This design was run with a modified .lib file in place of the original IHP SG13G2 PDK's. Gate delays, capacitances and power were changed (see the excerpt below), so these are not the results of the original IHP SG13G2. The PDK's .lef, .gds and wire RC files are unchanged.

<file path="config.mk">
export PLATFORM = ihp-sg13g2
export DESIGN_NAME = shift_add_mult
export DESIGN_NICKNAME = d
export VERILOG_FILES = /design/src/rtl/mult_pkg.sv /design/src/rtl/add4_comb.sv /design/src/rtl/shift_add_mult.sv
export SDC_FILE = /design/constraint.sdc
export NUM_CORES = 1
export LEC_CHECK = 0
export ABC_CLOCK_PERIOD_IN_PS = 1300
export CAP_MARGIN = 20
export CORE_MARGIN = 22
export CORE_UTILIZATION = 61
export DETAILED_ROUTE_END_ITERATION = 6
export DONT_BUFFER_PORTS = 1
export GPL_TIMING_DRIVEN = 0
export LIB_FILES = /design/modified/sg13g2_stdcell_typ_1p20V_25C.lib
export PLACE_DENSITY = 0.86
export SKIP_CTS_REPAIR_TIMING = 1
export SLEW_MARGIN = 20
export SYNTH_ARGS = -nofsm -noshare
export SYNTH_HDL_FRONTEND = slang
export SYNTH_HIERARCHICAL = 1
export SYNTH_SLANG_ARGS = --single-unit
</file>
<file path="constraint.sdc">
create_clock -name clk -period 1.3 [get_ports clk]
set_input_delay 0.065 -clock clk [delete_from_list [all_inputs] [get_ports clk]]
set_output_delay 0.065 -clock clk [all_outputs]
set_load 0.05 [all_outputs]
</file>
<file path="src/rtl/mult_pkg.sv">
// Shared constants and state encoding for the
// sequential shift-add multiplier.
package mult_pkg;

    localparam int W = 4;

    localparam logic [1:0] CNT_LAST = 2'd3;

    typedef enum logic [1:0] {
        IDLE = 2'd0,
        RUN  = 2'd1,
        DONE = 2'd2
    } state_t;

endpackage

</file>
<file path="src/rtl/add4_comb.sv">
// Combinational ripple-carry adder built from
// per-bit full-adder cells.
module add4_comb
    import mult_pkg::*;
(
    input  logic [W-1:0] x,
    input  logic [W-1:0] y,
    input  logic         ci,
    output logic [W-1:0] s,
    output logic         co
);

    logic [W:0] c;

    assign c[0] = ci;

    for (genvar i = 0; i < W; i++) begin : g_fa
        assign s[i]   = x[i] ^ y[i] ^ c[i];
        assign c[i+1] = (x[i] & y[i])
                      | (c[i] & (x[i] ^ y[i]));
    end

    assign co = c[W];

endmodule

</file>
<file path="src/rtl/shift_add_mult.sv">
// 4x4 unsigned multiplier: one partial-product
// add per clock with start/busy/done handshake.
module shift_add_mult
    import mult_pkg::*;
(
    input  logic           clk,
    input  logic           rst,
    input  logic           start,
    input  logic [W-1:0]   a,
    input  logic [W-1:0]   b,
    output logic           busy,
    output logic           done,
    output logic [2*W-1:0] p
);

    state_t         state;
    logic [W-1:0]   mcand;
    logic [W-1:0]   acc_hi;
    logic [W-1:0]   q;
    logic [1:0]     cnt;
    logic [W-1:0]   addend;
    logic [W-1:0]   sum;
    logic           co;

    assign addend = q[0] ? mcand : '0;

    add4_comb u_add (
        .x  (acc_hi),
        .y  (addend),
        .ci (1'b0),
        .s  (sum),
        .co (co)
    );

    always_ff @(posedge clk) begin
        if (rst) begin
            state  <= IDLE;
            mcand  <= '0;
            acc_hi <= '0;
            q      <= '0;
            cnt    <= '0;
            p      <= '0;
            busy   <= 1'b0;
            done   <= 1'b0;
        end else begin
            done <= 1'b0;
            unique case (state)
                IDLE: begin
                    if (start) begin
                        mcand  <= a;
                        q      <= b;
                        acc_hi <= '0;
                        cnt    <= '0;
                        busy   <= 1'b1;
                        state  <= RUN;
                    end
                end
                RUN: begin
                    // {co,sum,q} shifted right by one
                    acc_hi <= {co, sum[W-1:1]};
                    q      <= {sum[0], q[W-1:1]};
                    cnt    <= cnt + 2'd1;
                    if (cnt == CNT_LAST) begin
                        busy  <= 1'b0;
                        state <= DONE;
                    end
                end
                DONE: begin
                    p     <= {acc_hi, q};
                    done  <= 1'b1;
                    state <= IDLE;
                end
                default: begin
                    busy  <= 1'b0;
                    state <= IDLE;
                end
            endcase
        end
    end

endmodule

</file>
<file path="ihp-sg13g2_excerpts/config.mk">
# Excerpt of ihp-sg13g2/config.mk
# A value set with ?= is a default, which the design's own settings replace.
export DONT_USE_CELLS += \
sg13g2_lgcp_1 \
sg13g2_sighold \
sg13g2_slgcp_1 \
sg13g2_dfrbp_2
export CORE_MARGIN ?= 17.5
export PLACE_DENSITY ?= 0.65
export MIN_ROUTING_LAYER    ?= Metal2
export MAX_ROUTING_LAYER    ?= Metal5
</file>
<file path="ihp-sg13g2_excerpts/tech.lef">
# Excerpt of ihp-sg13g2/lef/sg13g2_tech.lef
LAYER Metal1
  TYPE ROUTING ;
  DIRECTION HORIZONTAL ;
  PITCH 0.42 ;
  WIDTH 0.16 ;
END Metal1
LAYER Metal2
  TYPE ROUTING ;
  DIRECTION VERTICAL ;
  PITCH 0.48 ;
  WIDTH 0.20 ;
END Metal2
LAYER Metal3
  TYPE ROUTING ;
  DIRECTION HORIZONTAL ;
  PITCH 0.42 ;
  WIDTH 0.20 ;
END Metal3
LAYER Metal4
  TYPE ROUTING ;
  DIRECTION VERTICAL ;
  PITCH 0.48 ;
  WIDTH 0.20 ;
END Metal4
LAYER Metal5
  TYPE ROUTING ;
  DIRECTION HORIZONTAL ;
  PITCH 0.42 ;
  WIDTH 0.20 ;
END Metal5
# Excerpt of ihp-sg13g2/lef/sg13g2_stdcell.lef
SITE CoreSite
  CLASS CORE ;
  SIZE 0.48 BY 3.78 ;
END CoreSite
</file>
<file path="ihp-sg13g2_excerpts/setRC.tcl">
# Excerpt of ihp-sg13g2/setRC.tcl
# Resistance in kohm and capacitance in pF, per um of wire. Final timing uses extracted values instead.
set_layer_rc -layer Metal2 -resistance 2.53519E-03 -capacitance 1.69121E-04
set_layer_rc -layer Metal3 -resistance 1.54329E-03 -capacitance 1.82832E-04
set_layer_rc -layer Metal4 -resistance 6.31424E-04 -capacitance 1.66454E-04
set_layer_rc -layer Metal5 -resistance 6.84051E-04 -capacitance 8.57431E-05
set_wire_rc -signal -resistance 2.07259E-03 -capacitance 1.73072E-04
set_wire_rc -clock -resistance 2.48603E-03 -capacitance 1.44812E-04
</file>
<file path="ihp-sg13g2_excerpts/modified/cells.lib">
/* Modified .lib (not the original IHP SG13G2 values) */
/* An excerpt, not the whole library; the values are the modified ones that the flow read. Cells:
   for some kinds of gate, the type with the most instances after synthesis (run 1). Some cells of
   the worst setup path after synthesis (run 1) are included. Some of that path's arcs have their
   delay table, with only the index points near the path's slews and loads. Where several tables fit
   an arc's edges, the slowest sets its delay; tables that set no delay on this path are left out.
   The other tables are samples, cut to their first index points. Other cells, attributes and tables
   are omitted. */
/* /design/modified/sg13g2_stdcell_typ_1p20V_25C.lib (modified) */
library (sg13g2_stdcell_typ_1p20V_25C) {
  delay_model : table_lookup;
  capacitive_load_unit (1,pf);
  leakage_power_unit : "1pW";
  time_unit : "1ns";
  voltage_unit : "1V";
  nom_voltage : 1.2;
  power_lut_template (POWER_7x7ds1) {
    variable_1 : input_transition_time;
    variable_2 : total_output_net_capacitance;
  }
  lu_table_template (TIMING_DELAY_7x7ds1) {
    variable_1 : input_net_transition;
    variable_2 : total_output_net_capacitance;
  }
  power_lut_template (passive_POWER_7x1ds1) {
    variable_1 : input_transition_time;
  }
  cell (sg13g2_a21oi_1) {
    area : 9.072;
    cell_leakage_power : 112.187;
    pin (Y) {
      direction : "output";
      function : "!((A1*A2)+B1)";
      timing () {
        related_pin : "A2";
        timing_sense : negative_unate;
        timing_type : combinational;
        cell_rise (TIMING_DELAY_7x7ds1) {
          index_1 ("0.0186, 0.0966, 0.174");
          index_2 ("0.001, 0.0234");
          values ( \
            "0.0582422, 0.197638", \
            "0.088112, 0.232815", \
            "0.106144, 0.262325" \
          );
        }
      }
      internal_power () {
        related_pin : "B1";
        rise_power (POWER_7x7ds1) {
          index_1 ("0.0186, 0.0966, 0.174");
          index_2 ("0.001, 0.0234");
          values ( \
            "0.00213864, 0.00256534", \
            "0.00208195, 0.00232801", \
            "0.00222881, 0.00225501" \
          );
        }
      }
    }
    pin (A1) {
      direction : "input";
      capacitance : 0.00235086;
    }
    pin (A2) {
      direction : "input";
      capacitance : 0.0023786;
    }
    pin (B1) {
      direction : "input";
      capacitance : 0.00224507;
    }
  }
  cell (sg13g2_and2_1) {
    area : 9.072;
    cell_leakage_power : 127.977;
    pin (X) {
      direction : "output";
      function : "(A*B)";
      timing () {
        related_pin : "A";
        timing_sense : positive_unate;
        timing_type : combinational;
        cell_rise (TIMING_DELAY_7x7ds1) {
          index_1 ("0.0186, 0.0966, 0.174");
          index_2 ("0.001, 0.0234");
          values ( \
            "0.0556899, 0.113469", \
            "0.0827292, 0.141326", \
            "0.100473, 0.159764" \
          );
        }
      }
    }
    pin (A) {
      direction : "input";
      capacitance : 0.00244086;
    }
    pin (B) {
      direction : "input";
      capacitance : 0.00243468;
    }
  }
  cell (sg13g2_buf_1) {
    area : 7.2576;
    cell_leakage_power : 145.618;
    pin (X) {
      direction : "output";
      function : "A";
      timing () {
        related_pin : "A";
        timing_sense : positive_unate;
        timing_type : combinational;
        cell_rise (TIMING_DELAY_7x7ds1) {
          index_1 ("0.0186, 0.0966, 0.174");
          index_2 ("0.001, 0.0234, 0.039");
          values ( \
            "0.056162, 0.130306, 0.179547", \
            "0.093761, 0.168628, 0.217949", \
            "0.11728, 0.19298, 0.242208" \
          );
        }
      }
    }
    pin (A) {
      direction : "input";
      capacitance : 0.00219549;
    }
  }
  cell (sg13g2_dfrbpq_1) {
    area : 48.9888;
    cell_leakage_power : 832.141;
    pin (Q) {
      direction : "output";
      function : "IQ";
      timing () {
        related_pin : "CLK";
        timing_sense : non_unate;
        timing_type : rising_edge;
        cell_rise (TIMING_DELAY_7x7ds1) {
          index_1 ("0.0186, 0.0966");
          index_2 ("0.001, 0.0234");
          values ( \
            "0.207895, 0.294669", \
            "0.257864, 0.345404" \
          );
        }
      }
    }
    pin (CLK) {
      direction : "input";
      capacitance : 0.00191108;
      internal_power () {
        rise_power (passive_POWER_7x1ds1) {
          index_1 ("0.0186, 0.0966");
          values ( \
            "0.0124829, 0.0120464" \
          );
        }
      }
    }
    pin (D) {
      direction : "input";
      capacitance : 0.000979538;
    }
    pin (RESET_B) {
      direction : "input";
      capacitance : 0.0035098;
    }
    ff (IQ,IQN) {
      clear : "RESET_B'";
      clocked_on : "CLK";
      next_state : "D";
    }
  }
  cell (sg13g2_inv_1) {
    area : 5.4432;
    cell_leakage_power : 97.0249;
    pin (Y) {
      direction : "output";
      function : "!(A)";
      timing () {
        related_pin : "A";
        timing_sense : negative_unate;
        timing_type : combinational;
        cell_rise (TIMING_DELAY_7x7ds1) {
          index_1 ("0.0186, 0.0966, 0.174");
          index_2 ("0.001, 0.0234");
          values ( \
            "0.0207703, 0.0857459", \
            "0.0402317, 0.128653", \
            "0.0499539, 0.16264" \
          );
        }
      }
    }
    pin (A) {
      direction : "input";
      capacitance : 0.00197854;
    }
  }
  cell (sg13g2_mux2_1) {
    area : 18.144;
    cell_leakage_power : 278.363;
    pin (X) {
      direction : "output";
      function : "(!S*A0)+(S*A1)";
      timing () {
        related_pin : "A0";
        timing_sense : positive_unate;
        timing_type : combinational;
        cell_rise (TIMING_DELAY_7x7ds1) {
          index_1 ("0.0186, 0.0966");
          index_2 ("0.001, 0.0234");
          values ( \
            "0.0707639, 0.134018", \
            "0.102573, 0.166126" \
          );
        }
      }
    }
    pin (A0) {
      direction : "input";
      capacitance : 0.002002;
    }
    pin (A1) {
      direction : "input";
      capacitance : 0.00207692;
    }
    pin (S) {
      direction : "input";
      capacitance : 0.00363622;
    }
  }
  cell (sg13g2_nand2_1) {
    area : 7.2576;
    cell_leakage_power : 91.8075;
    pin (Y) {
      direction : "output";
      function : "!(A*B)";
      timing () {
        related_pin : "A";
        timing_sense : negative_unate;
        timing_type : combinational;
        cell_rise (TIMING_DELAY_7x7ds1) {
          index_1 ("0.0186, 0.0966");
          index_2 ("0.001, 0.0234");
          values ( \
            "0.0243083, 0.0929405", \
            "0.046765, 0.138579" \
          );
        }
        cell_fall (TIMING_DELAY_7x7ds1) {
          index_1 ("0.0186, 0.0966, 0.174");
          index_2 ("0.001, 0.0234");
          values ( \
            "0.0322598, 0.132832", \
            "0.0566364, 0.177191", \
            "0.0703768, 0.215282" \
          );
        }
      }
      timing () {
        related_pin : "B";
        timing_sense : negative_unate;
        timing_type : combinational;
        cell_fall (TIMING_DELAY_7x7ds1) {
          index_1 ("0.0186, 0.0966");
          index_2 ("0.001, 0.0234");
          values ( \
            "0.0375152, 0.137147", \
            "0.063873, 0.176614" \
          );
        }
      }
      internal_power () {
        related_pin : "B";
        rise_power (POWER_7x7ds1) {
          index_1 ("0.0186, 0.0966, 0.174");
          index_2 ("0.001, 0.0234, 0.039");
          values ( \
            "0.00209078, 0.00224892, 0.00222247", \
            "0.00192727, 0.00210301, 0.00210858", \
            "0.00205197, 0.00203692, 0.00207669" \
          );
        }
      }
    }
    pin (A) {
      direction : "input";
      capacitance : 0.00193357;
    }
    pin (B) {
      direction : "input";
      capacitance : 0.00199534;
    }
  }
  cell (sg13g2_nor2_1) {
    area : 7.2576;
    cell_leakage_power : 90.3866;
    pin (Y) {
      direction : "output";
      function : "!(A+B)";
      timing () {
        related_pin : "A";
        timing_sense : negative_unate;
        timing_type : combinational;
        cell_rise (TIMING_DELAY_7x7ds1) {
          index_1 ("0.0186, 0.0966");
          index_2 ("0.001, 0.0234, 0.039");
          values ( \
            "0.0318804, 0.131417, 0.199649", \
            "0.0498641, 0.15507, 0.223532" \
          );
        }
      }
    }
    pin (A) {
      direction : "input";
      capacitance : 0.00294946;
    }
    pin (B) {
      direction : "input";
      capacitance : 0.00283149;
    }
  }
  cell (sg13g2_o21ai_1) {
    area : 9.072;
    cell_leakage_power : 167.165;
    pin (Y) {
      direction : "output";
      function : "!((A1+A2)*B1)";
      timing () {
        related_pin : "A1";
        timing_sense : negative_unate;
        timing_type : combinational;
        cell_rise (TIMING_DELAY_7x7ds1) {
          index_1 ("0.0186, 0.0966, 0.174");
          index_2 ("0.001, 0.0234");
          values ( \
            "0.0534732, 0.178902", \
            "0.0762786, 0.204826", \
            "0.0911072, 0.227012" \
          );
        }
      }
    }
    pin (A1) {
      direction : "input";
      capacitance : 0.00232637;
    }
    pin (A2) {
      direction : "input";
      capacitance : 0.00230501;
    }
    pin (B1) {
      direction : "input";
      capacitance : 0.00221464;
    }
  }
  cell (sg13g2_or2_2) {
    area : 10.8864;
    cell_leakage_power : 166.438;
    pin (X) {
      direction : "output";
      function : "(A+B)";
      timing () {
        related_pin : "A";
        timing_sense : positive_unate;
        timing_type : combinational;
        cell_rise (TIMING_DELAY_7x7ds1) {
          index_1 ("0.0186, 0.0966, 0.174");
          index_2 ("0.001, 0.0468, 0.078");
          values ( \
            "0.0792271, 0.164443, 0.216391", \
            "0.128665, 0.214795, 0.266723", \
            "0.162437, 0.251117, 0.30296" \
          );
        }
      }
    }
    pin (A) {
      direction : "input";
      capacitance : 0.00181751;
    }
    pin (B) {
      direction : "input";
      capacitance : 0.00168989;
    }
  }
  cell (sg13g2_tiehi) {
    area : 7.2576;
    cell_leakage_power : 51.0982;
    pin (L_HI) {
      direction : "output";
      function : "1";
    }
  }
  cell (sg13g2_xnor2_1) {
    area : 14.5152;
    cell_leakage_power : 169.447;
    pin (Y) {
      direction : "output";
      function : "!(A^B)";
      timing () {
        related_pin : "B";
        timing_sense : positive_unate;
        timing_type : combinational;
        when : "A";
        cell_rise (TIMING_DELAY_7x7ds1) {
          index_1 ("0.0186, 0.0966");
          index_2 ("0.001, 0.0234");
          values ( \
            "0.0953007, 0.188854", \
            "0.140463, 0.236127" \
          );
        }
      }
    }
    pin (A) {
      direction : "input";
      capacitance : 0.0037666;
    }
    pin (B) {
      direction : "input";
      capacitance : 0.00340917;
    }
  }
}
</file>
The following results are with the modified .lib, not the original.
The excerpt's cells in the synthesized netlist (run 1)
{"lib_cell": "dfrbpq_1", "n": 26, "area_um2": 1273.7}
{"lib_cell": "nand2_1", "n": 25, "area_um2": 181.4}
{"lib_cell": "a21oi_1", "n": 24, "area_um2": 217.7}
{"lib_cell": "o21ai_1", "n": 19, "area_um2": 172.4}
{"lib_cell": "xnor2_1", "n": 7, "area_um2": 101.6}
{"lib_cell": "and2_1", "n": 5, "area_um2": 45.4}
{"lib_cell": "mux2_1", "n": 4, "area_um2": 72.6}
{"lib_cell": "nor2_1", "n": 4, "area_um2": 29.0}
{"lib_cell": "buf_1", "n": 3, "area_um2": 21.8}
{"lib_cell": "or2_2", "n": 1, "area_um2": 10.9}
{"lib_cell": "tiehi", "n": 1, "area_um2": 7.3}
{"lib_cell": "inv_1", "n": 1, "area_um2": 5.4}
{"lib_cell": "types not in the excerpt (13)", "n": 29, "area_um2": 333.8}
{"lib_cell": "total", "n": 149, "area_um2": 2473.0}

Cell delays on the worst setup path before layout (run 1)
OpenSTA, ideal clock, no wires.
{"block": "synth_launch", "path_type": "reg2reg", "launch_clk_at_ns": 0.0000}
{"lib_cell": "dfrbpq_1", "arc": "CLK -> Q", "edge_in_out": "rise -> rise", "input_slew_ns": 0.0000, "fanout": 6, "load_cap_pF": 0.0140, "cell_delay_ns": 0.2464}
{"lib_cell": "and2_1", "arc": "A -> X", "edge_in_out": "rise -> rise", "input_slew_ns": 0.0894, "fanout": 3, "load_cap_pF": 0.0088, "cell_delay_ns": 0.1006}
{"lib_cell": "a22oi_1", "arc": "B2 -> Y", "edge_in_out": "rise -> fall", "input_slew_ns": 0.0425, "fanout": 1, "load_cap_pF": 0.0047, "cell_delay_ns": 0.0621}
{"lib_cell": "a21oi_2", "arc": "A2 -> Y", "edge_in_out": "fall -> rise", "input_slew_ns": 0.0628, "fanout": 5, "load_cap_pF": 0.0132, "cell_delay_ns": 0.1094}
{"lib_cell": "nand2_1", "arc": "B -> Y", "edge_in_out": "rise -> fall", "input_slew_ns": 0.0877, "fanout": 1, "load_cap_pF": 0.0019, "cell_delay_ns": 0.0654}
{"lib_cell": "nand2_1", "arc": "A -> Y", "edge_in_out": "fall -> rise", "input_slew_ns": 0.0338, "fanout": 1, "load_cap_pF": 0.0034, "cell_delay_ns": 0.0366}
{"lib_cell": "xnor2_1", "arc": "B -> Y", "edge_in_out": "rise -> rise", "input_slew_ns": 0.0314, "fanout": 1, "load_cap_pF": 0.0020, "cell_delay_ns": 0.1067}
{"lib_cell": "nand2_1", "arc": "A -> Y", "edge_in_out": "rise -> fall", "input_slew_ns": 0.0747, "fanout": 1, "load_cap_pF": 0.0023, "cell_delay_ns": 0.0567}
{"lib_cell": "a21oi_1", "arc": "A2 -> Y", "edge_in_out": "fall -> rise", "input_slew_ns": 0.0395, "fanout": 1, "load_cap_pF": 0.0010, "cell_delay_ns": 0.0661}
{"block": "synth_capture", "t_arrival_ns": 0.8500, "required_ns": 1.1329, "setup_slack_ns": 0.2829}

The following results are with the modified .lib, not the original.
==> results of run 1 <==
==> worst paths after layout <==
path,to,cells past startpoint,slack [ns],start
max reg2reg,acc_hi[2],8,0.14,q[0]
min reg2reg,mcand[2],2,0.38,mcand[2]
max,acc_hi[2],8,0.14,q[0]
min,p[7],2,0.02,rst
==> cell families after synthesis <==
group,Yosys count,synth area share
flops,26,0.515
simple gates,55,0.193
compound gates,46,0.172
buf+inv,8,0.0374
other cells,2,0.00587
mux,4,0.0293
xor+xnor,8,0.0470
==> per-layer routing <==
metal   share of wire  track usage  vias up
Metal2           0.56        0.147      475
Metal5              0            0        -
Metal4          0.031            0        0
Metal3           0.41       0.0793       29
Metal1              -            -      593
==> per-stage QoR <==
step | instance area (um^2) | util | power [mW]
6_report | 2860 | 0.748 | 1.61
5_1_grt | 2860 | 0.748 | 1.66
4_1_cts | 2780 | 0.726 | 1.60
3_5_place_dp | 2730 | 0.712 | 1.36
3_3_place_gp | 2680 | 0.698 | 1.36
2_1_floorplan | 2680 | - | 1.34
==> power by group <==
group          switching (mW)  internal [mW]
Sequential             0.0163           1.24
Clock                   0.131          0.124
Combinational          0.0429         0.0559
Total                   0.190           1.42
==> area by class of cell <==
type / instances / area, um^2
repair buffers: 12 / 132
multi-input cells: 113 / 1090
plain buffers: 7 / 87.1
inverters: 1 / 5.44
clock buffers: 5 / 45.4
fillers: 170 / 967
flip-flops and latches: 26 / 1270
tie cells: 30 / 218
clock inverters: 2 / 10.9
==> sequential cells by signal, indices dropped and copies added (netlist names) <==
signal  flops
busy        1
q           4
cnt         2
done        1
acc_hi      4
state       2
mcand       4
p           8
==> cell usage in the layout (no fill, tap or decap) <==
master         synthesis  routed
buf_8                  2       2
inv_1                  1       3
dlygate4sd3_1          0       5
buf_1                  3      10
a21oi_2                1       1
or2_2                  1       1
o21ai_1               19      19
buf_2                  2       7
nand3b_1               5       5
tiehi                  1      26
mux2_1                 4       4
xor2_1                 1       1
a22oi_1                2       2
and2_1                 5       5
dfrbpq_1              26      26
a21oi_1               24      24
nor2b_2                2       2
xnor2_1                7       7
or2_1                  1       1
nor2b_1                3       3
nand3_1                4       4
nand2b_1               3       3
nor2_1                 4       4
tielo                  1       4
nand2_1               25      25
nor4_1                 2       2
==> results by group, run 1 <==
Status
  • Status: complete, no violations

Global route
  • GRT Overall Usage: 0.0542
  • First-pass GRT wire length: 6660 um
  • Largest net degree at the start of global routing: 9
  • GR Overflow Total: 0
  • Vias in the first global route: ~1,100
  • Antenna violations before repair: 0

Clock tree
  • Clk buf depth: 2
  • CTS Buf Count: 5
  • TritonCTS clock tree: done
  • Clock sink total: 26
  • Clk pin slew, worst setup/hold paths: ~0.07 ns
  • H-tree levels: 2
  • Root buffer cell: buf_2
  • Worst skew pair latency: roughly 0.22 ns

Routing
  • WL/cell: approximately 22 um
  • Vias per cell: 5.60
  • WL Metal2: about 2400 um
  • Routed Metal3 length: 1740 um
  • DRT Wirelength: approximately 4300 um
  • DRT iter0 DRCs: 58
  • Vias: roughly 1,100
  • Metal4 wire length: between 100 and 150 um
  • Drt drc: 0
  • ANT nets after route: 0
  • Pre-antenna DRT Iters: 4

Power
  • Max IR drop VDD: between 20 and 30 mV
  • P per Cell Area: approximately 560 nW/um^2
  • P_leak: 80.5 nW

Worst setup path
  • CP required: 1.36 ns
  • CP peak stage delay: between 0.3 and 0.4 ns
  • Top delay family on crit path: compound AO/OA/AOI/OAI gates
  • CP cell instances: and2_1 > o21ai_1 > a21oi_2 > o21ai_1 > nand2_1 > xnor2_1 > nand2_1 > a21oi_1
  • CP Buf/Inv Count: 0
  • CP startpoint kind: register
  • Crit end category: register
  • CP Class: register to register
  • CP max stage cell: dfrbpq_1
  • WP data arrival: approximately 1.2 ns
  • Crit Path Max Fanout: 6

Synth
  • Post-synth top area share: 0.515
  • Syn Inst Count: 149
  • Unique cell type count in the Yosys netlist: 25
  • Seq/Total Area, Yosys: 0.515
  • Synthesized area: about 2500 um^2
  • Synth top cells by count: dfrbpq_1, nand2_1, a21oi_1
  • Synth Flop Type: dfrbpq_1
  • Top cells by area, synth: dfrbpq_1, a21oi_1, nand2_1
  • Number of synthesis warnings: 4
  • FF+latch count, synth: 26
  • Largest area contributor in the netlist: dfrbpq_1
  • Most instantiated library cell after synthesis: dfrbpq_1
  • Syn_area_per_cell: 16.6 um^2

Placement
  • IO Port Bufs: 0
  • Placed Cells: between 150 and 200
  • DP HPWL: roughly 3300 um
  • Gp weighted congestion: a little under 0.5
  • Pre-CTS setup slack: between 0.15 and 0.2 ns

Timing
  • Max Clock Skew: 0.00996 ns
  • Post-route setup slack: around 0.14 ns
  • Fin crit period: between 1 and 1.5 ns
  • Final setup fails: 0
  • Fmax: roughly 860 MHz
  • Fin. Hold Viols: 0
  • Post-route setup TNS: 0 ns
  • Final Cycle Share: 0.896
  • Max-fanout violation count: 0
  • RSZ-0062 raised after global routing: no
  • Hold_ws: about 0.016 ns
  • Worst slew margin: 0.863
  • Max-slew violation count: 0
  • Worst Tran Pin Value: 0.343 ns

Die
  • Die area: roughly 12,000 um^2
  • Die height: 108 um
  • I/O pins: 21
  • Rows: 16
  • Initial core utilization: 0.645
  • Die width: around 110 um
  • Tapcells: 0
  • Core Area: 3830 um^2

Min path
  • Hold crit path type: input pin to register

Cells and area
  • Share of layout cells above drive strength 1: 0.0663
  • Antenna cell count: 0
  • Final #Nets: 207
  • P&R area growth vs syn: 15.8%
  • Final cell count without fillers: slightly below 200

Job
  • Max-capacitance violation count: 0
Power figures use the tool's default switching activity.
==> run 2, diff against run 1 <==
--- a/config.mk
+++ b/config.mk
@@ -8,12 +8,11 @@
 export ABC_CLOCK_PERIOD_IN_PS = 1300
 export CAP_MARGIN = 20
 export CORE_MARGIN = 22
-export CORE_UTILIZATION = 61
+export CORE_UTILIZATION = 48
 export DETAILED_ROUTE_END_ITERATION = 6
 export DONT_BUFFER_PORTS = 1
-export GPL_TIMING_DRIVEN = 0
 export LIB_FILES = /design/modified/sg13g2_stdcell_typ_1p20V_25C.lib
-export PLACE_DENSITY = 0.86
+export PLACE_DENSITY = 0.71
 export SKIP_CTS_REPAIR_TIMING = 1
 export SLEW_MARGIN = 20
 export SYNTH_ARGS = -nofsm -noshare
==> constraint.sdc (replaced) <==
create_clock -name clk -period 1.3 [get_ports clk]
set_input_delay 0.13 -clock clk [delete_from_list [all_inputs] [get_ports clk]]
set_output_delay 0.13 -clock clk [all_outputs]
set_load 0.05 [all_outputs]
The following results are with the modified .lib, not the original.
==> run 2 against run 1 <==
The run now ends with fanout limit unresolved. Setup slack got worse by 0.024 ns. Register-to-register slack worse by 0.02 ns. Clock skew is 0.0052 ns lower. Critical path depth is the same. Critical path type unchanged. Largest power group unchanged.
==> results by group, run 2 (synthesized netlist as in run 1, its figures left out) <==
Status
  • Status: finished, violations left (was complete, no violations)
  • Failing checks: fanout limit

Routing
  • Pre-antenna DRT Iters: 4 (unchanged)
  • WL/cell: 21.8 um (was 21.7 um)
  • DRT Wirelength: 4240 um (was 4260 um)
  • DRT iter0 DRCs: 67 (was 58)
  • Vias per cell: 5.73 (was 5.60)
  • Drt drc: 0 (unchanged)
  • ANT nets after route: 0 (unchanged)
  • Vias: 1,111 (was 1,097)

Clock tree
  • Root buffer cell: buf_4 (was buf_2)
  • Clk buf depth: 2 (unchanged)
  • Clock sink total: 26 (unchanged)
  • CTS Buf Count: 5 (unchanged)
  • Worst skew pair latency: 0.22 ns (about the same)
  • TritonCTS clock tree: done (unchanged)
  • Clk pin slew, worst setup/hold paths: 0.05 ns (was 0.07 ns)
  • H-tree levels: 2 (unchanged)

Timing
  • Fin. Hold Viols: 0 (unchanged)
  • Post-route setup TNS: 0 ns (unchanged)
  • Max-fanout violation count: 1 (was 0)
  • RSZ-0062 raised after global routing: no (unchanged)
  • Max Clock Skew: 0.00473 ns (was 0.00996 ns)
  • Worst slew margin: 0.807 (was 0.863)
  • Post-route setup slack: 0.111 ns (was 0.136 ns)
  • Final setup fails: 0 (unchanged)
  • Worst Tran Pin Value: 0.484 ns (was 0.343 ns)
  • Fin crit period: 1.19 ns (was 1.16 ns)
  • Final Cycle Share: 0.914 (was 0.896)
  • Max-slew violation count: 0 (unchanged)
  • Fmax: 841 MHz (was 859 MHz)

Cells and area
  • Antenna cell count: 0 (unchanged)
  • Share of layout cells above drive strength 1: 0.0464 (was 0.0663)
  • Final core occ: 0.576 (was 0.748)
  • Final #Nets: 205 (was 207)
  • Most frequent cells in the layout: dfrbpq_1, tiehi, nand2_1 (unchanged)
  • Reg with most FFs: p (unchanged)
  • Max reg flops: 8 (unchanged)
  • P&R area growth vs syn: 13.4% (was 15.8%)

Power
  • Max IR drop VDD: 5.91 mV (was 25.2 mV)
  • P per Cell Area: 612 nW/um^2 (was 563 nW/um^2)
  • P_leak: 135 nW (was 80.5 nW)
  • Total power: 1.72 mW (was 1.61 mW)

Die
  • Die width: 116 um (was 108 um)
  • Rows: 18 (was 16)
  • Die height: 116 um (was 108 um)
  • Tapcells: 0 (unchanged)
  • Die area: 13,400 um^2 (was 11,600 um^2)
  • Initial core utilization: 0.508 (was 0.645)
  • Core Area: 4870 um^2 (was 3830 um^2)
  • I/O pins: 21 (unchanged)

Global route
  • Largest net degree at the start of global routing: 27 (was 9)
  • GR Overflow Total: 0 (unchanged)
  • GRT Overall Usage: 0.0457 (was 0.0542)
  • First-pass GRT wire length: 6870 um (was 6660 um)
  • Antenna violations before repair: 0 (unchanged)
  • Vias in the first global route: 1,137 (was 1,057)

Worst setup path
  • CP Class: register to register (unchanged)
  • CP required: 1.34 ns (was 1.36 ns)
  • Most used cell along the critical path: nand2_1
  • CP startpoint kind: register (unchanged)
  • WP data arrival: 1.23 ns (about the same)
  • CP peak stage delay: 0.30 ns (was 0.31 ns)
  • CP cell instances: and2_1 > a22oi_1 > a21oi_2 > nand2_1 > nand2_1 > xnor2_1 > nand2_1 > a21oi_1 (was and2_1 > o21ai_1 > a21oi_2 > o21ai_1 > nand2_1 > xnor2_1 > nand2_1 > a21oi_1)
  • CP max stage cell: dfrbpq_1 (unchanged)
  • Crit Path Max Fanout: 6 (unchanged)
  • Crit end category: register (unchanged)

Placement
  • DP HPWL: 3220 um (was 3280 um)
  • Gp weighted congestion: 0.513 (was 0.486)
  • Pre-CTS setup slack: 0.173 ns (was 0.165 ns)
  • IO Port Bufs: 0 (unchanged)

Min path
  • Hold crit path type: input pin to register (unchanged)

Job
  • Max-capacitance violation count: 0 (unchanged)
[run 2: changes by cell type in the layout (fill, tap and decap cells not counted)]
cell	change
buf_1	+6
dlygate4sd3_1	-4
buf_8	-2
buf_4	+5
buf_2	-7
[run 2: worst max-delay path, delay by kind of cell (launching register included)]
family | cells | cell delay, ns
compound gates | 3 | 0.29
xor+xnor | 1 | 0.11
flops | 1 | 0.30
simple gates | 4 | 0.30
[run 2: final timing paths]
check | cells past startpoint | from | endpoint | slack [ns]
setup reg to reg | 8 | q[0] | acc_hi[2] | 0.11
hold / removal | 2 | a[3] | mcand[3] | 0.03
hold reg to reg | 2 | p[3] | p[3] | 0.37
setup / recovery | 8 | q[0] | acc_hi[2] | 0.11
[run 2: per-layer routing]
metal   global-route usage  wire length (um)  part of all wire  vias to the layer above
Metal3              0.0653              1710              0.40                       27
Metal4             0.00104               143             0.034                        0
Metal2               0.124              2380              0.56                      493
Metal1                   -                 -                 -                      591
Metal5                   0                 0                 0                        -
[run 2: area by class of cell]
class	count	area [um^2]
clock buffer	5	72.6
multi-input combinational	113	1090
clock inverter	2	10.9
tie	30	218
timing repair buffer	17	132
fill	269	2060
inverter	1	5.44
sequential	26	1270
[run 2: power by group]
part | switching [mW] | internal (mW)
sequential | 0.0100 | 1.25
clock | 0.152 | 0.222
combinational | 0.0454 | 0.0385
total | 0.208 | 1.51
[run 2: per-stage QoR]
| step | hold slack, ns | cells | area [um^2] |
|---|---|---|---|
| global route | 0.0138 | 194 | 2810 |
| global placement | 0.206 | 186 | 2710 |
| floorplan | 0.194 | 177 | 2680 |
| finish | 0.0266 | 194 | 2810 |
| CTS | -0.0348 | 193 | 2790 |
| detailed placement | 0.207 | 186 | 2710 |
==> run 3, diff against run 2 <==
==> constraint.sdc (replaced) <==
create_clock -name clk -period 1.3 [get_ports clk]
set_input_delay 0.39 -clock clk [delete_from_list [all_inputs] [get_ports clk]]
set_output_delay 0.39 -clock clk [all_outputs]
set_load 0.05 [all_outputs]
The following results are with the modified .lib, not the original.
==> run 3 against run 2 <==
The flow now finishes without violations. Critical path depth unchanged. First-iteration DRC count down 6.0%. Sequential share of layout area up 1.5 points. Combinational power down 19%. Critical path type unchanged. Largest power group unchanged.
==> results by group, run 3 (synthesized netlist as in run 1, its figures left out) <==
Timing
  • Fin. Hold Viols: 0 (unchanged)
  • Max-fanout violation count: 0 (was 1)
  • Worst Tran Pin Value: 0.322 ns (was 0.484 ns)
  • Final setup fails: 0 (unchanged)
  • Worst slew margin: 0.872 (was 0.807)
  • RSZ-0062 raised after global routing: no (unchanged)
  • Final Cycle Share: 0.902 (was 0.914)
  • Fin crit period: 1.17 ns (was 1.19 ns)
  • Post-route setup TNS: 0 ns (unchanged)
  • Max-slew violation count: 0 (unchanged)
  • Max Clock Skew: 0.00487 ns (was 0.00473 ns)
  • Fmax: 852 MHz (was 841 MHz)

Worst setup path
  • CP Class: register to register (unchanged)
  • CP required: 1.35 ns (was 1.34 ns)
  • Crit Path Max Fanout: 6 (unchanged)
  • Most used cell along the critical path: nand2_1 (unchanged)
  • CP peak stage delay: 0.30 ns (about the same)
  • Worst r2r path cells: 8 (unchanged)
  • Crit end category: register (unchanged)
  • R2R Path End: acc_hi[2] (unchanged)
  • CP max stage cell: dfrbpq_1 (unchanged)
  • CP startpoint kind: register (unchanged)
  • Worst Setup SP: q[0] (unchanged)
  • Reg2reg start: q[0] (unchanged)
  • WP data arrival: 1.22 ns (was 1.23 ns)
  • Critical Path End: acc_hi[2] (unchanged)
  • CP cell instances: and2_1 > a22oi_1 > a21oi_2 > nand2_1 > nand2_1 > xnor2_1 > nand2_1 > a21oi_1 (unchanged)
  • Reg-to-reg setup timing slack: 0.13 ns (was 0.11 ns)

Routing
  • Routed Metal3 length: 1680 um (was 1710 um)
  • WL/cell: 22.3 um (was 21.8 um)
  • DRT Wirelength: 4080 um (was 4240 um)
  • Metal4 wire length: 149 um (was 143 um)
  • WL Metal2: 2240 um (was 2380 um)
  • Vias per cell: 5.73 (about the same)
  • Drt drc: 0 (unchanged)
  • Vias: 1,048 (was 1,111)
  • ANT nets after route: 0 (unchanged)
  • DRT iter0 DRCs: 63 (was 67)
  • Pre-antenna DRT Iters: 4 (unchanged)

Placement
  • DP HPWL: 3130 um (was 3220 um)
  • Gp weighted congestion: 0.515 (was 0.513)
  • Placed Cells: 176 (was 186)
  • IO Port Bufs: 0 (unchanged)

Global route
  • Largest net degree at the start of global routing: 27 (unchanged)
  • GRT Overall Usage: 0.0439 (was 0.0457)
  • Antenna violations before repair: 0 (unchanged)
  • First-pass GRT wire length: 6610 um (was 6870 um)
  • Vias in the first global route: 1,033 (was 1,137)
  • GR Overflow Total: 0 (unchanged)

Clock tree
  • Clock sink total: 26 (unchanged)
  • Root buffer cell: buf_4 (unchanged)
  • TritonCTS clock tree: done (unchanged)
  • CTS Buf Count: 5 (unchanged)
  • Clk buf depth: 2 (unchanged)
  • Clk pin slew, worst setup/hold paths: 0.05 ns (about the same)
  • Worst skew pair latency: 0.21 ns (was 0.22 ns)
  • H-tree levels: 2 (unchanged)

Power
  • Power Internal: 1.51 mW (about the same)
  • P_leak: 137 nW (was 135 nW)
  • Clock share of power: 0.210 (was 0.218)
  • Max IR drop VDD: 4.60 mV (was 5.91 mV)
  • Sw frac: 0.108 (was 0.121)
  • Flop pwr share: 0.749 (was 0.733)
  • P per Cell Area: 622 nW/um^2 (was 612 nW/um^2)
  • Total net switching power: 0.182 mW (was 0.208 mW)
  • Combinational Power Share: 0.040 (was 0.049)
  • Total power: 1.69 mW (was 1.72 mW)

Job
  • Max-capacitance violation count: 0 (unchanged)

Die
  • Rows: 18 (unchanged)
  • Core Area: 4870 um^2 (unchanged)
  • Die height: 116 um (unchanged)
  • Die area: 13,400 um^2 (unchanged)
  • Die width: 116 um (unchanged)
  • I/O pins: 21 (unchanged)
  • Initial core utilization: 0.508 (unchanged)
  • Tapcells: 0 (unchanged)

Cells and area
  • Most frequent cells in the layout: dfrbpq_1, tiehi, nand2_1 (unchanged)
  • Antenna cell count: 0 (unchanged)
  • Reg with most FFs: p (unchanged)
  • Final #Nets: 194 (was 205)
  • Share of layout cells above drive strength 1: 0.0492 (was 0.0464)
  • Max reg flops: 8 (unchanged)
  • Final cell count without fillers: 183 (was 194)
  • P&R area growth vs syn: 9.83% (was 13.4%)

Status
  • Status: complete, no violations (was finished, violations left)

Min path
  • Hold crit path type: input pin to register (unchanged)
[run 3: power groups by stage]
stage	clock network (mW)	registers, mW	logic [mW]
2_1_floorplan	0	1.28	0.0646
3_3_place_gp	0	1.28	0.0637
3_5_place_dp	0	1.28	0.0662
4_1_cts	0.374	1.26	0.0667
5_1_grt	0.393	1.27	0.0776
6_report	0.355	1.27	0.0683
[run 3: final cells by class]
cell class	count	area (um^2)
Clock inverter	2	10.9
Multi-Input combinational cell	113	1090
Fill cell	281	2150
Timing Repair Buffer	6	43.5
Tie cell	30	218
Sequential cell	26	1270
Inverter	1	5.44
Clock buffer	5	72.6
[run 3: worst min path at each step]
stage          startpoint        to  slack (ns)  depth (start not counted)
2_1_floorplan    mcand[3]  mcand[3]        0.33                          2
3_3_place_gp     mcand[0]  mcand[0]        0.35                          2
3_5_place_dp     mcand[0]  mcand[0]        0.35                          2
4_1_cts               rst      busy        0.23                          1
5_1_grt               rst      busy        0.22                          1
6_report              rst      busy        0.23                          1
[run 3: worst max-delay path, delay by kind of cell, from the launching register on]
family                    cells  cell delay, ns
AOI/OAI and AO/OA             3            0.28
and+or+nand+nor               4            0.30
xor gates and xnor gates      1            0.11
DFF                           1            0.30
[run 3: through the flow]
step	util	cell area (um^2)	hold slack, ns	setup WS, ns
floorplan	-	2680	0.327	0.283
global placement	0.541	2630	0.347	0.245
detailed placement	0.541	2630	0.352	0.164
CTS	0.558	2720	0.229	0.132
global route	0.558	2720	0.222	0.0357
finish	0.558	2720	0.233	0.127
[run 3: per-layer routing]
layer,share of wire,vias to the layer above,global-route usage
Metal1,-,569,-
Metal2,0.55,457,0.115
Metal3,0.41,22,0.0664
Metal4,0.037,0,0
Metal5,0,-,0
